--- src/rtl/fp16_result_sink.sv ---
// ---------------------------------------------------------------------------
// fp16_result_sink
//   Receiving end of the FP16 ALU array result interface. Each accepted
//   LANES x 16-bit result vector is queued in a small vector FIFO, then
//   serialised one lane per beat (lane 0 = most significant 16 bits) over a
//   valid/ready stream. A running 16-bit signature, an accepted-vector count
//   and a sticky overflow flag are kept alongside.
//
// Ports
//   clk_600m      clock
//   rst           synchronous reset, active-high
//   in_valid_i    result vector present (no backpressure towards the ALU)
//   in_data_i     result vector, lane i = in_data_i[(LANES-i)*16-1 -: 16]
//   stat_clr_i    pulse: clear signature, vec_count, overflow
//   m_valid_o     serial beat valid
//   m_ready_i     consumer accepts beat
//   m_data_o      lane value of current beat
//   m_lane_o      lane index of current beat
//   m_last_o      high on the beat of lane LANES-1
//   signature_o   running signature over accepted vectors
//   vec_count_o   accepted vectors since reset/clear (wraps)
//   overflow_o    sticky: a vector arrived while the FIFO was full
//   fifo_level_o  vectors held in the FIFO (shift register not counted)
// ---------------------------------------------------------------------------
module fp16_result_sink #(
    parameter int LANES = 16,
    parameter int DEPTH = 4
) (
    input  logic                       clk_600m,
    input  logic                       rst,
    input  logic                       in_valid_i,
    input  logic [LANES*16-1:0]        in_data_i,
    input  logic                       stat_clr_i,
    output logic                       m_valid_o,
    input  logic                       m_ready_i,
    output logic [15:0]                m_data_o,
    output logic [$clog2(LANES)-1:0]   m_lane_o,
    output logic                       m_last_o,
    output logic [15:0]                signature_o,
    output logic [31:0]                vec_count_o,
    output logic                       overflow_o,
    output logic [$clog2(DEPTH):0]     fifo_level_o
);

    localparam int VW = LANES * 16;
    localparam int LW = $clog2(LANES);
    localparam int AW = $clog2(DEPTH);
    localparam int CW = AW + 1;
    localparam logic [LW-1:0] LAST_LANE = LW'(LANES - 1);
    localparam logic [LW-1:0] LANE_ZERO = {LW{1'b0}};
    localparam logic [CW-1:0] FULL_LVL  = CW'(DEPTH);

    typedef enum logic [0:0] {
        ST_IDLE = 1'b0,
        ST_SEND = 1'b1
    } state_t;

    // XOR-fold of all lanes of a vector; feeds the signature.
    function automatic logic [15:0] xor_lanes(input logic [VW-1:0] vec);
        logic [15:0] acc;
        acc = 16'h0000;
        for (int i = 0; i < LANES; i++) begin
            acc = acc ^ vec[i*16 +: 16];
        end
        return acc;
    endfunction

    // Storage and state
    logic [VW-1:0] mem_q [DEPTH];
    logic [AW-1:0] wr_ptr_q, wr_ptr_d;
    logic [AW-1:0] rd_ptr_q, rd_ptr_d;
    logic [CW-1:0] level_q,  level_d;

    state_t        state_q,  state_d;
    logic          valid_q,  valid_d;
    logic [LW-1:0] lane_q,   lane_d;
    logic          last_q,   last_d;
    logic [VW-1:0] sh_q,     sh_d;

    logic [15:0]   sig_q,    sig_d;
    logic [31:0]   cnt_q,    cnt_d;
    logic          ovf_q,    ovf_d;

    logic          empty_s;
    logic          full_s;
    logic          pop_s;
    logic          push_s;
    logic          drop_s;
    logic [VW-1:0] head_s;
    logic [LW-1:0] lane_inc_s;
    logic [15:0]   lane_xor_s;

    assign empty_s    = (level_q == {CW{1'b0}});
    assign full_s     = (level_q == FULL_LVL);
    assign head_s     = mem_q[rd_ptr_q];
    assign lane_inc_s = lane_q + {{(LW-1){1'b0}}, 1'b1};

    // Serialiser FSM: loads a vector from the FIFO head and steps through lanes.
    always_comb begin
        state_d = state_q;
        valid_d = valid_q;
        lane_d  = lane_q;
        last_d  = last_q;
        sh_d    = sh_q;
        pop_s   = 1'b0;
        case (state_q)
            ST_IDLE: begin
                if (!empty_s) begin
                    pop_s   = 1'b1;
                    sh_d    = head_s;
                    lane_d  = LANE_ZERO;
                    last_d  = (LAST_LANE == LANE_ZERO);
                    valid_d = 1'b1;
                    state_d = ST_SEND;
                end else begin
                    valid_d = 1'b0;
                end
            end
            ST_SEND: begin
                if (m_ready_i) begin
                    if (last_q) begin
                        // Back-to-back vectors: reload without a bubble.
                        if (!empty_s) begin
                            pop_s   = 1'b1;
                            sh_d    = head_s;
                            lane_d  = LANE_ZERO;
                            last_d  = (LAST_LANE == LANE_ZERO);
                            valid_d = 1'b1;
                        end else begin
                            sh_d    = {VW{1'b0}};
                            lane_d  = LANE_ZERO;
                            last_d  = 1'b0;
                            valid_d = 1'b0;
                            state_d = ST_IDLE;
                        end
                    end else begin
                        sh_d   = {sh_q[VW-17:0], 16'h0000};
                        lane_d = lane_inc_s;
                        last_d = (lane_inc_s == LAST_LANE);
                    end
                end else begin
                    // Beat stalled: everything holds.
                    valid_d = valid_q;
                end
            end
            default: begin
                state_d = ST_IDLE;
                valid_d = 1'b0;
                lane_d  = LANE_ZERO;
                last_d  = 1'b0;
                sh_d    = {VW{1'b0}};
            end
        endcase
    end

    // FIFO bookkeeping and statistics next-state.
    always_comb begin
        // A pop in the same cycle frees a slot, so a full FIFO can still accept.
        push_s     = in_valid_i && (!full_s || pop_s);
        drop_s     = in_valid_i && full_s && !pop_s;
        lane_xor_s = xor_lanes(in_data_i);

        wr_ptr_d = push_s ? (wr_ptr_q + {{(AW-1){1'b0}}, 1'b1}) : wr_ptr_q;
        rd_ptr_d = pop_s  ? (rd_ptr_q + {{(AW-1){1'b0}}, 1'b1}) : rd_ptr_q;
        level_d  = level_q + CW'(push_s) - CW'(pop_s);

        if (stat_clr_i) begin
            // Clear wins, but a same-cycle vector seeds the fresh statistics.
            sig_d = push_s ? lane_xor_s : 16'h0000;
            cnt_d = push_s ? 32'd1 : 32'd0;
            ovf_d = drop_s;
        end else begin
            sig_d = push_s ? ({sig_q[14:0], sig_q[15]} ^ lane_xor_s) : sig_q;
            cnt_d = push_s ? (cnt_q + 32'd1) : cnt_q;
            ovf_d = ovf_q | drop_s;
        end
    end

    // Control, serialiser and statistics registers.
    always_ff @(posedge clk_600m) begin
        if (rst) begin
            wr_ptr_q <= {AW{1'b0}};
            rd_ptr_q <= {AW{1'b0}};
            level_q  <= {CW{1'b0}};
            state_q  <= ST_IDLE;
            valid_q  <= 1'b0;
            lane_q   <= LANE_ZERO;
            last_q   <= 1'b0;
            sh_q     <= {VW{1'b0}};
            sig_q    <= 16'h0000;
            cnt_q    <= 32'd0;
            ovf_q    <= 1'b0;
        end else begin
            wr_ptr_q <= wr_ptr_d;
            rd_ptr_q <= rd_ptr_d;
            level_q  <= level_d;
            state_q  <= state_d;
            valid_q  <= valid_d;
            lane_q   <= lane_d;
            last_q   <= last_d;
            sh_q     <= sh_d;
            sig_q    <= sig_d;
            cnt_q    <= cnt_d;
            ovf_q    <= ovf_d;
        end
    end

    // Vector storage; contents are don't-care until written, so no reset.
    always_ff @(posedge clk_600m) begin
        if (push_s && !rst) begin
            mem_q[wr_ptr_q] <= in_data_i;
        end
    end

    assign m_valid_o    = valid_q;
    assign m_data_o     = sh_q[VW-1 -: 16];
    assign m_lane_o     = lane_q;
    assign m_last_o     = last_q;
    assign signature_o  = sig_q;
    assign vec_count_o  = cnt_q;
    assign overflow_o   = ovf_q;
    assign fifo_level_o = level_q;

endmodule
--- config.mk ---
export PLATFORM = asap7
export DESIGN_NAME = fp16_result_sink
export DESIGN_NICKNAME = d
export VERILOG_FILES = /design/src/rtl/fp16_result_sink.sv
export SDC_FILE = /design/constraint.sdc
export NUM_CORES = 1
export LEC_CHECK = 0
export BUFFER_PORTS_ARGS = -buffer_cell BUFx4_ASAP7_75t_R
export CAP_MARGIN = 20
export CORE_MARGIN = 1.2
export CORE_UTILIZATION = 65
export CORNER = WC
export CTS_BUF_LIST = BUFx16f_ASAP7_75t_R
export DETAILED_ROUTE_END_ITERATION = 7
export PLACE_DENSITY = 0.95
export SYNTH_ARGS = -nofsm -noshare
export SYNTH_HDL_FRONTEND = slang
export SYNTH_SLANG_ARGS = --single-unit
--- constraint.sdc ---
# times in ps, capacitances in fF
create_clock -name clk_600m -period 1010 [get_ports clk_600m]
set_clock_uncertainty 20 [all_clocks]
set_input_delay 202 -clock clk_600m [delete_from_list [all_inputs] [get_ports clk_600m]]
set_output_delay 202 -clock clk_600m [all_outputs]
set_load 1 [all_outputs]
==> results of run 1 <==
[synth_stat cells]
library cell and count:
DFFHQNx1 1345, NOR2x1 1192, INVx1 755, AO21x2 690
AO21x1 600, OA211x2 515, BUFx2 473, NAND2x1 393
XNOR2x2 245, OA21x2 243, BUFx3 131, AO221x1 128
OAI22x1 112, BUFx12f 69, XOR2x2 32, OAI21x1 28
OR3x1 25, AND2x2 23, AND3x1 22, BUFx6f 18
AO32x1 16, BUFx4f 12, OR4x1 12, OR2x2 7
AOI21x1 5, OR5x1 5, XNOR2x1 2, AND4x1 1
AO211x2 1, AOI211x1 1, BUFx5 1, FAx1 1
INVx2 1, INVx4 1
[registers in the layout, summed over array words and instances, names as in the netlist, 2 cells and up, named ones only]
| signal | count |
|---|---|
| sh_q | 256 |
| fifo_level_o | 3 |
| mem_q | 1024 |
| m_lane_o | 4 |
| signature_o | 16 |
| wr_ptr_q | 2 |
| rd_ptr_q | 2 |
| vec_count_o | 32 |
[critical path: stages (launching register included)]
cell and delay (ps):
DFFHQNx1 134, INVx4 32, AOI21x1 58, AOI211x1 95
BUFx2 85, AND3x2 140, BUFx6f 79, BUFx2 92
NOR2x1 34, AO21x2 43
[power groups by stage]
| stage | Combinational (uW) | Sequential (uW) | Clock, uW |
|---|---|---|---|
| global placement | 2380 | 2710 | 0 |
| global route | 2560 | 2710 | 924 |
| CTS | 2440 | 2680 | 890 |
| floorplan | 2260 | 2650 | 0 |
| detailed placement | 2420 | 2720 | 0 |
| finish | 2470 | 2690 | 896 |
[metrics by stage]
stage | hold WS (ps) | utilization, % | setup slack, ps | instance area (sq um)
CTS | 81.4 | 67.1 | 199 | 953
floorplan | 77.2 | - | 403 | 935
detailed placement | 80.6 | 65.0 | 146 | 923
finish | 79.9 | 67.1 | 161 | 953
global placement | 79.7 | 65.0 | 162 | 923
global route | 83.5 | 67.1 | 157 | 953
[cell type report]
cell class / instances / area, sq um / area share (%)
multi-input combinational: 4299 / 441 / 46.3
sequential: 1345 / 392 / 41.2
timing repair buffer: 450 / 45.9 / 4.82
inverter: 757 / 33.3 / 3.49
clock buffer: 84 / 26.9 / 2.83
tap: 348 / 10.1 / 1.06
clock inverter: 47 / 3.38 / 0.355
[routing by layer]
layer	GRT usage, %	vias to the layer above
M1	-	22890
M2	34.4	32771
M3	30.0	5478
M4	6.73	565
M5	4.23	14
M6	0	2
M7	0.0648	-
[logic make-up after synthesis]
| group | share of synthesized area, % |
|---|---|
| flops | 42.0 |
| fa+ha+maj | 0.0218 |
| xor+xnor | 4.79 |
| buf+inv | 10.8 |
| compound gates | 26.6 |
| simple gates | 15.8 |
[cells in the final DEF, fill, tap and decap left out, types with 3 or more instances in the layout]
master	netlist	final
OR3x1	25	25
BUFx5	1	30
OAI22x1	112	112
XOR2x2	32	32
OR4x1	12	12
INVx5	0	3
OAI21x1	28	28
BUFx16f	0	84
BUFx6f	18	25
AOI21x1	5	5
AND3x1	22	18
NAND2x1	393	393
OR2x2	7	7
AO221x1	128	128
INVx3	0	7
DFFHQNx1	1345	1343
AO21x2	690	691
BUFx4	0	334
INVx2	1	28
OA21x2	243	243
BUFx3	131	18
BUFx2	473	43
AND3x2	0	4
AO32x1	16	16
NOR2x1	1192	1192
INVx4	1	3
OR5x1	5	5
OA211x2	515	515
AND2x2	23	23
INVx1	755	759
AO21x1	600	599
XNOR2x2	245	245
[worst max path at each step]
| stage | startpoint | to | slack (ps) | cells past startpoint |
|---|---|---|---|---|
| floorplan | m_ready_i | fifo_level_o[2] | 403 | 8 |
| global placement | m_ready_i | mem_q[2][26] | 162 | 9 |
| detailed placement | m_ready_i | mem_q[2][27] | 146 | 9 |
| CTS | m_last_o | mem_q[2][27] | 199 | 9 |
| global route | m_last_o | mem_q[2][170] | 157 | 8 |
| finish | m_last_o | mem_q[2][22] | 161 | 9 |
==> results by group, run 1 <==
Outcome
  – Outcome: complete, no violations

Clock tree
  – Clock Sinks: 1345
  – CTS tree: built
  – Postcts setup bufs: 0
  – Root buf cell: BUFx16f
  – Worst-skew pair later-pin latency: 126 ps
  – Max clock buf depth: 3
  – H-Tree Depth: 3
  – CTS resizes: 0
  – Cts bufs inserted: 73
  – Hold_buf cts: 0
  – Clock transition at path regs: 23 ps

Die
  – I/O Pins: 335
  – Initial Util: about two thirds
  – Die W: 40.3 microns
  – Placeable Area: 1420 sq um
  – Total die area: 1630 sq um
  – Die height: 40.3 microns
  – Row count: 139

Pwr
  – Int Pwr: 4100 uW
  – Clock share of power: about 15%
  – Power Density: 6350 nW/um^2
  – Switching part of the total: around a third
  – Worst vdd ir: 3720 uV
  – Seq pwr share: around 44%
  – P_leak: 11.2 uW
  – Overall power: 6060 uW
  – Sw Pwr: between 1500 and 2000 uW
  – Logic gate share of total power: roughly two fifths

Synthesis
  – Syn_area_per_cell: 0.132 sq um
  – Synth top area share: 42.0%
  – Post-synthesis sequential area ratio: 42.0%
  – Synth Cell Area: 935 sq um
  – Distinct cells, synth: 34
  – Synth Register Bits: around 1300
  – Mapped Cells: 7105
  – Post-synth net total: between 7000 and 8000
  – Yosys warns: 1
  – Synth top area cells: DFFHQNx1 (42%), NOR2x1 (11%), AO21x2 (7.5%)
  – Synth area leader: DFFHQNx1

Layout
  – Share of cells above drive strength 1: about a third
  – Fillers: slightly below 6000
  – Area grow syn2layout: 1.97%
  – Layout Cells excl Fill: about 7300
  – Fin nets: a little over 7000
  – ANT cells: 0

Route
  – DRC Markers: 0
  – WL final: roughly 22000 microns
  – DR iter-0 viols: roughly 2100
  – Pre-antenna DRT Iters: 5
  – DRT antenna net count: 0
  – WL M4: 4120 microns
  – Wire length on M2: 6420 microns
  – M3 routed WL: 10000 microns
  – Vias per inst: roughly 8.4
  – Top sig layer: M7
  – DR WL/cell: between 2 and 3 microns
  – Routed vias: 61720

Placed design
  – # port buffers: approximately 330
  – DP Cell Count: 7199
  – Hpwl dp: 15100 microns
  – Placer Congestion: 0.622

Timing
  – Tcrit/Tclk final: 84.1%
  – FMAX: roughly 1200 MHz
  – Setup TNS: 0 ps
  – Slew Viols, Final: 0
  – Slew @ Worst Pin: around 320 ps
  – RSZ-0062 raised after global routing: false
  – Minimum clock period: 849 ps
  – Worst slew margin: less than 1%
  – Final setup viols: 0
  – Final hold vios: 0

Global route
  – Vias in the first global route: 54277
  – Total grt overflow: 0
  – Largest net degree at the start of global routing: 97
  – Aggregate global-route resource usage: roughly 15%
  – First-pass GRT wire length: ~31000 microns

Setup path
  – Worst Setup End Kind: flop
  – Crit path arrival time: 942 ps
  – Worst Setup Start Kind: flop
  – Critical Path RT: 1103 ps
  – Crit Path Max Fanout: 23
  – Reg2reg path depth: 9
  – Worst r2r dst: mem_q[2][22]
  – Critical path class: flop to flop
  – FF-to-FF Start: m_last_o
  – R2R setup slack: 161 ps

Worst hold path
  – Min-delay src: overflow_o
  – WHS Endpoint: overflow_o
  – Hold path depth: 2
  – Hold/Removal Path Class: flop to flop

Job
  – Max-cap violations: 0
Power figures use the tool's default switching activity.
==> inputs of run 2 (changes only) <==
CORE_UTILIZATION = 56   (was 65)
PLACE_DENSITY = 0.88   (was 0.95)
clock period = 770 ps   (was 1010 ps; I/O delays follow)
==> run 2 against run 1 <==
- routed wire length rose by 1.3%
- count of clock-buffer cells in the layout is 1 lower
- fmax up 33%
- global-route usage is 1.7 points lower
- total power increased by 31%
- sequential share of layout area fell by 0.33 points
- register-to-register slack got worse by 30 ps
- die area rose by 15%
- highest routed layer is now M6
==> results by group, run 2 (same netlist as run 1, synthesis figures left out) <==
Timing
  – Hold Slack: 51.1 ps (-28.8 ps)
  – FMAX: 1560 MHz (+33%)
  – Final setup viols: 0 (unchanged)
  – Worst slew margin: 10.6% (+10 points)
  – RSZ-0062 raised after global routing: false
  – Setup TNS: 0 ps (unchanged)
  – Minimum clock period: 640 ps (-210 ps)
  – Slew @ Worst Pin: 286 ps (-32.9 ps)
  – Tcrit/Tclk final: 83.1% (-1.0 points)
  – Final hold vios: 0 (unchanged)
  – Setup ws final: 130 ps (-30.4 ps)
  – Slew Viols, Final: 0 (unchanged)

Route
  – DR WL/cell: 2.94 microns (+0.20%)
  – Routed vias: 61037 (-1.1%)
  – DR iter-0 viols: 1861 (-10%)
  – DRC Markers: 0 (unchanged)
  – Vias per inst: 8.24 (-2.2%)
  – WL final: 21800 microns (+1.3%)
  – DRT antenna net count: 0 (unchanged)
  – Pre-antenna DRT Iters: 5 (unchanged)

Layout
  – Share of cells above drive strength 1: 34.0% (+0.51 points)
  – ANT cells: 0 (unchanged)
  – Max reg flops: 1024 (unchanged)
  – Largest Register: mem_q
  – Area grow syn2layout: 2.79%
  – Fin area: 961 sq um (+0.80%)
  – Fillers: 7517 (+26%)
  – Most common cell after layout, fill and taps aside: DFFHQNx1
  – Most frequent cells in the layout: DFFHQNx1 (1343), NOR2x1 (1192), INVx1 (758)
  – Fin nets: 7242 (+0.75%)

Clock tree
  – Clock transition at path regs: 29 ps (+5 ps)
  – Hold_buf cts: 0 (unchanged)
  – Postcts setup bufs: 0 (unchanged)
  – CTS resizes: 0 (unchanged)
  – H-Tree Depth: 3 (unchanged)
  – Max clock buf depth: 3 (unchanged)
  – Cts bufs inserted: 74 (+1.4%)
  – CTS tree: built
  – Clock Sinks: 1345 (unchanged)
  – Root buf cell: BUFx16f
  – Worst-skew pair later-pin latency: 132 ps (+6 ps)

Setup path
  – Slowest cell on crit path: DFFHQNx3
  – Worst Setup Start Kind: flop
  – Most numerous cell on the critical path: OA211x2
  – Delay-heaviest family, CP: flip-flops
  – CP bufs+invs: 2 (-2)
  – Critical Path RT: 864 ps (-238 ps)
  – Critical path class: flop to flop
  – Crit Path Max Fanout: 32 (+39%)
  – Crit path arrival time: 734 ps (-208 ps)
  – Cell breakdown of the critical path: BUFx6f, BUFx2, NAND2x1, OA211x2, AO21x1, AO221x1, OA211x2
  – Worst Setup End Kind: flop
  – Slowest cell delay on critical path: 201 ps (+61 ps)

Placed design
  – Hpwl dp: 15600 microns (+3.2%)
  – Area after DPL: 930 sq um (+0.74%)
  – # port buffers: 334 (unchanged)
  – Placer Congestion: 0.627 (+0.87%)
  – Place WS: 118 ps (-27.9 ps)

Pwr
  – Power Density: 8270 nW/um^2 (+30%)
  – P_leak: 11.3 uW (+1.7%)
  – Overall power: 7940 uW (+31%)
  – Worst vdd ir: 4210 uV (+13%)

Die
  – Row count: 150 (+7.9%)
  – Placeable Area: 1650 sq um (+16%)
  – I/O Pins: 335 (unchanged)
  – Total die area: 1870 sq um (+15%)
  – Initial Util: 56.6% (-9.2 points)
  – Die W: 43.3 microns (+7.3%)
  – Die height: 43.3 microns (+7.3%)

Worst hold path
  – Hold/Removal Path Class: input pin to flop

Job
  – Max-cap violations: 0 (unchanged)

Global route
  – Total grt overflow: 0 (unchanged)
  – First-pass GRT wire length: 31800 microns (+1.0%)
  – Aggregate global-route resource usage: 13.6% (-1.7 points)
  – Vias in the first global route: 53990 (-0.53%)
  – Largest net degree at the start of global routing: 88 (-9.3%)

Outcome
  – Outcome: complete, no violations
==> run 2: changes by cell type in the layout (fill, tap and decap cells not counted), moves of 4 or more <==
cell	delta
BUFx3	+8
BUFx2	+16
BUFx5	+4
INVx2	-6
BUFx6f	+25
INVx3	+5
==> run 2: metrics by stage <==
stage / utilization (%) / instances
floorplan: - / 7105
global placement: 56.3 / 7280
detailed placement: 56.3 / 7280
CTS: 58.2 / 7410
global route: 58.2 / 7410
finish: 58.2 / 7410
==> run 2: layout make-up <==
class	count	area (sq um)	share of cell area (%)
clock inverters	47	4.53	0.472
clock buffers	83	26.6	2.77
multi-input cells	4299	441	45.9
repair buffers	503	51.9	5.40
flip-flops and latches	1345	392	40.8
inverters	757	33.3	3.46
well taps	376	11.0	1.14
==> run 2: path summary, 6_finish.rpt <==
kind | start | endpoint | slack (ps) | cells past startpoint
setup / recovery | flop | sh_q[109] | 130 | 7
hold / removal | in_data_i[35] | mem_q[3][35] | 51 | 2
setup reg to reg | flop | sh_q[109] | 130 | 7
hold reg to reg | rd_ptr_q[0] | flop | 77 | 2
==> run 2: worst reg2reg max path, stage delays in order (launching register included) <==
cell and delay [ps]:
DFFHQNx3 201, BUFx6f 105, BUFx2 80, NAND2x1 23
OA211x2 56, AO21x1 42, AO221x1 48, OA211x2 54
==> run 2: metal layers <==
| metal | track usage (%) | wire length (microns) | part of all wire [%] | vias up |
|---|---|---|---|---|
| M6 | 0 | 13 | 0.060 | 0 |
| M1 | - | - | - | 22996 |
| M3 | 25.8 | 9820 | 45 | 4783 |
| M5 | 4.08 | 1040 | 4.8 | 14 |
| M7 | 0 | 0 | 0 | - |
| M4 | 5.84 | 3910 | 18 | 486 |
| M2 | 31.4 | 7040 | 32 | 32758 |
==> run 2: power by group <==
part           internal, uW  switching (uW)
Clock                   599             583
Sequential             2950             546
Combinational          1830            1420
==> inputs of run 3 (changes only) <==
CORE_UTILIZATION = 62   (was 56)
PLACE_DENSITY = 0.91   (was 0.88)
clock period = 610 ps   (was 770 ps; I/O delays follow)
==> run 3 against run 2 <==
- count of clock-buffer cells in the layout decreased by 1
- sequential power increased by 26%
- routed wire length about the same
- setup slack got worse by 120 ps
- core utilization increased by 6.2 points
- critical path type unchanged
==> results by group, run 3 (same netlist as run 1, synthesis figures left out) <==
Outcome
  – Outcome: complete, no violations

Layout
  – Max reg flops: 1024 (unchanged)
  – Most common cell after layout, fill and taps aside: DFFHQNx1
  – Layout Cells excl Fill: 7434 (+0.32%)
  – Fin nets: 7283 (+0.57%)
  – Fin util: 64.4% (+6.2 points)
  – Area grow syn2layout: 3.16%
  – Multi-input gate area: 441 sq um (unchanged)
  – Fillers: 6653 (-11%)
  – Register area: 392 sq um (unchanged)
  – ANT cells: 0 (unchanged)
  – Share of cells above drive strength 1: 34.4% (+0.36 points)
  – Most frequent cells in the layout: DFFHQNx1 (1343), NOR2x1 (1192), INVx1 (760)
  – Largest Register: mem_q

Placed design
  – # port buffers: 334 (unchanged)
  – Hpwl dp: 15700 microns (+0.81%)
  – DP Cell Count: 7304 (+0.33%)
  – Placer Congestion: 0.614 (-2.1%)

Pwr
  – Power Density: 10400 nW/um^2 (+26%)
  – Overall power: 10000 uW (+26%)
  – P_leak: 11.5 uW (+1.4%)
  – Worst vdd ir: 4330 uV (+2.8%)

Timing
  – Hold Slack: 20.6 ps (-30.5 ps)
  – Tcrit/Tclk final: 97.6% (+15 points)
  – Minimum clock period: 595 ps (-44.5 ps)
  – Final setup viols: 0 (unchanged)
  – Setup TNS: 0 ps (unchanged)
  – Final hold vios: 0 (unchanged)
  – Worst slew margin: 2.31% (-8.3 points)
  – Slew Viols, Final: 0 (unchanged)
  – FMAX: 1680 MHz (+7.5%)
  – RSZ-0062 raised after global routing: false
  – Slew @ Worst Pin: 313 ps (+26.5 ps)

Route
  – Routed vias: 61906 (+1.4%)
  – DR iter-0 viols: 2007 (+7.8%)
  – M3 routed WL: 10000 microns (+2.3%)
  – Pre-antenna DRT Iters: 6 (+1)
  – WL M4: 3970 microns (+1.7%)
  – DR WL/cell: 2.93 microns (-0.35%)
  – Wire length on M2: 6900 microns (-1.9%)
  – Vias per inst: 8.33 (+1.1%)
  – WL final: 21800 microns (about the same)
  – DRT antenna net count: 0 (unchanged)
  – DRC Markers: 0 (unchanged)

Clock tree
  – CTS tree: built
  – Cts bufs inserted: 73 (-1.4%)
  – H-Tree Depth: 3 (unchanged)
  – Max clock buf depth: 3 (unchanged)
  – Worst-skew pair later-pin latency: 130 ps (-3 ps)
  – Root buf cell: BUFx16f
  – Hold_buf cts: 0 (unchanged)
  – Clock transition at path regs: 28 ps (about the same)
  – Postcts setup bufs: 0 (unchanged)
  – Clock Sinks: 1345 (unchanged)
  – CTS resizes: 0 (unchanged)

Global route
  – Aggregate global-route resource usage: 14.9% (+1.3 points)
  – Largest net degree at the start of global routing: 77 (-13%)
  – Vias in the first global route: 54183 (+0.36%)
  – Total grt overflow: 0 (unchanged)
  – First-pass GRT wire length: 31900 microns (+0.27%)

Die
  – Row count: 143 (-4.7%)
  – Die height: 41.2 microns (-4.7%)
  – I/O Pins: 335 (unchanged)
  – Initial Util: 62.4% (+5.8 points)
  – Total die area: 1700 sq um (-9.2%)
  – Die W: 41.2 microns (-4.7%)
  – Placeable Area: 1500 sq um (-9.3%)

Setup path
  – Worst Setup End Kind: flop
  – Crit path arrival time: 687 ps (-47 ps)
  – Critical path class: flop to flop
  – Crit Path Max Fanout: 62 (+94%)
  – Worst Setup Start Kind: flop
  – Critical Path RT: 702 ps (-162 ps)

Worst hold path
  – Hold/Removal Path Class: input pin to flop

Job
  – Max-cap violations: 0 (unchanged)
[run 3: cell count changes in the layout (fill, tap and decap cells not counted)]
cell	delta
BUFx6f	+22
BUFx3	+19
INVx2	+9
INVx3	-8
INVx1	+2
BUFx16f	-1
BUFx2	+1
CKINVDCx16	-1
CKINVDCx8	+1
CKINVDCx9p33	-1
INVx8	-1
[run 3: metal layers]
| metal | vias up | global-route usage [%] |
|---|---|---|
| M3 | 5333 | 28.8 |
| M4 | 526 | 5.73 |
| M5 | 16 | 4.10 |
| M1 | 23078 | - |
| M6 | 2 | 0 |
| M7 | - | 0 |
| M2 | 32951 | 34.7 |
[run 3: area by class of cell]
| cell class | count | share of cell area, % |
|---|---|---|
| multi-input combinational | 4299 | 45.8 |
| inverter | 757 | 3.45 |
| clock inverter | 48 | 0.404 |
| timing repair buffer | 545 | 5.90 |
| clock buffer | 82 | 2.73 |
| tap | 358 | 1.08 |
| sequential | 1345 | 40.7 |
[run 3: critical path: stages (launching register included)]
cell	delay, ps
DFFHQNx1	113
INVx4	28
AOI21x1	35
AOI211x1	34
BUFx6f	45
AND3x2	69
BUFx6f	67
NOR2x1	47
AO21x2	46
[run 3: through the flow]
stage / cell area [sq um] / worst slack, ps
2_1_floorplan: 935 / 66.9
3_3_place_gp: 934 / 48.1
3_5_place_dp: 934 / 42.2
4_1_cts: 964 / 41.8
5_1_grt: 964 / 10.8
6_report: 964 / 14.6
[run 3: power breakdown]
group	internal (uW)	switching, uW	leakage (uW)
logic	2330	1810	6.78
registers	3730	691	4.09
clock network	743	726	0.626
total	6800	3230	11.5
[run 3: path summary, 6_finish.rpt]
kind / slack [ps] / to / from / cells after the start
max: 15 / mem_q[0][250] / m_last_o / 8
min reg2reg: 82 / overflow_o / overflow_o / 2
max reg2reg: 15 / mem_q[0][250] / m_last_o / 8
min: 21 / mem_q[2][13] / in_data_i[13] / 2
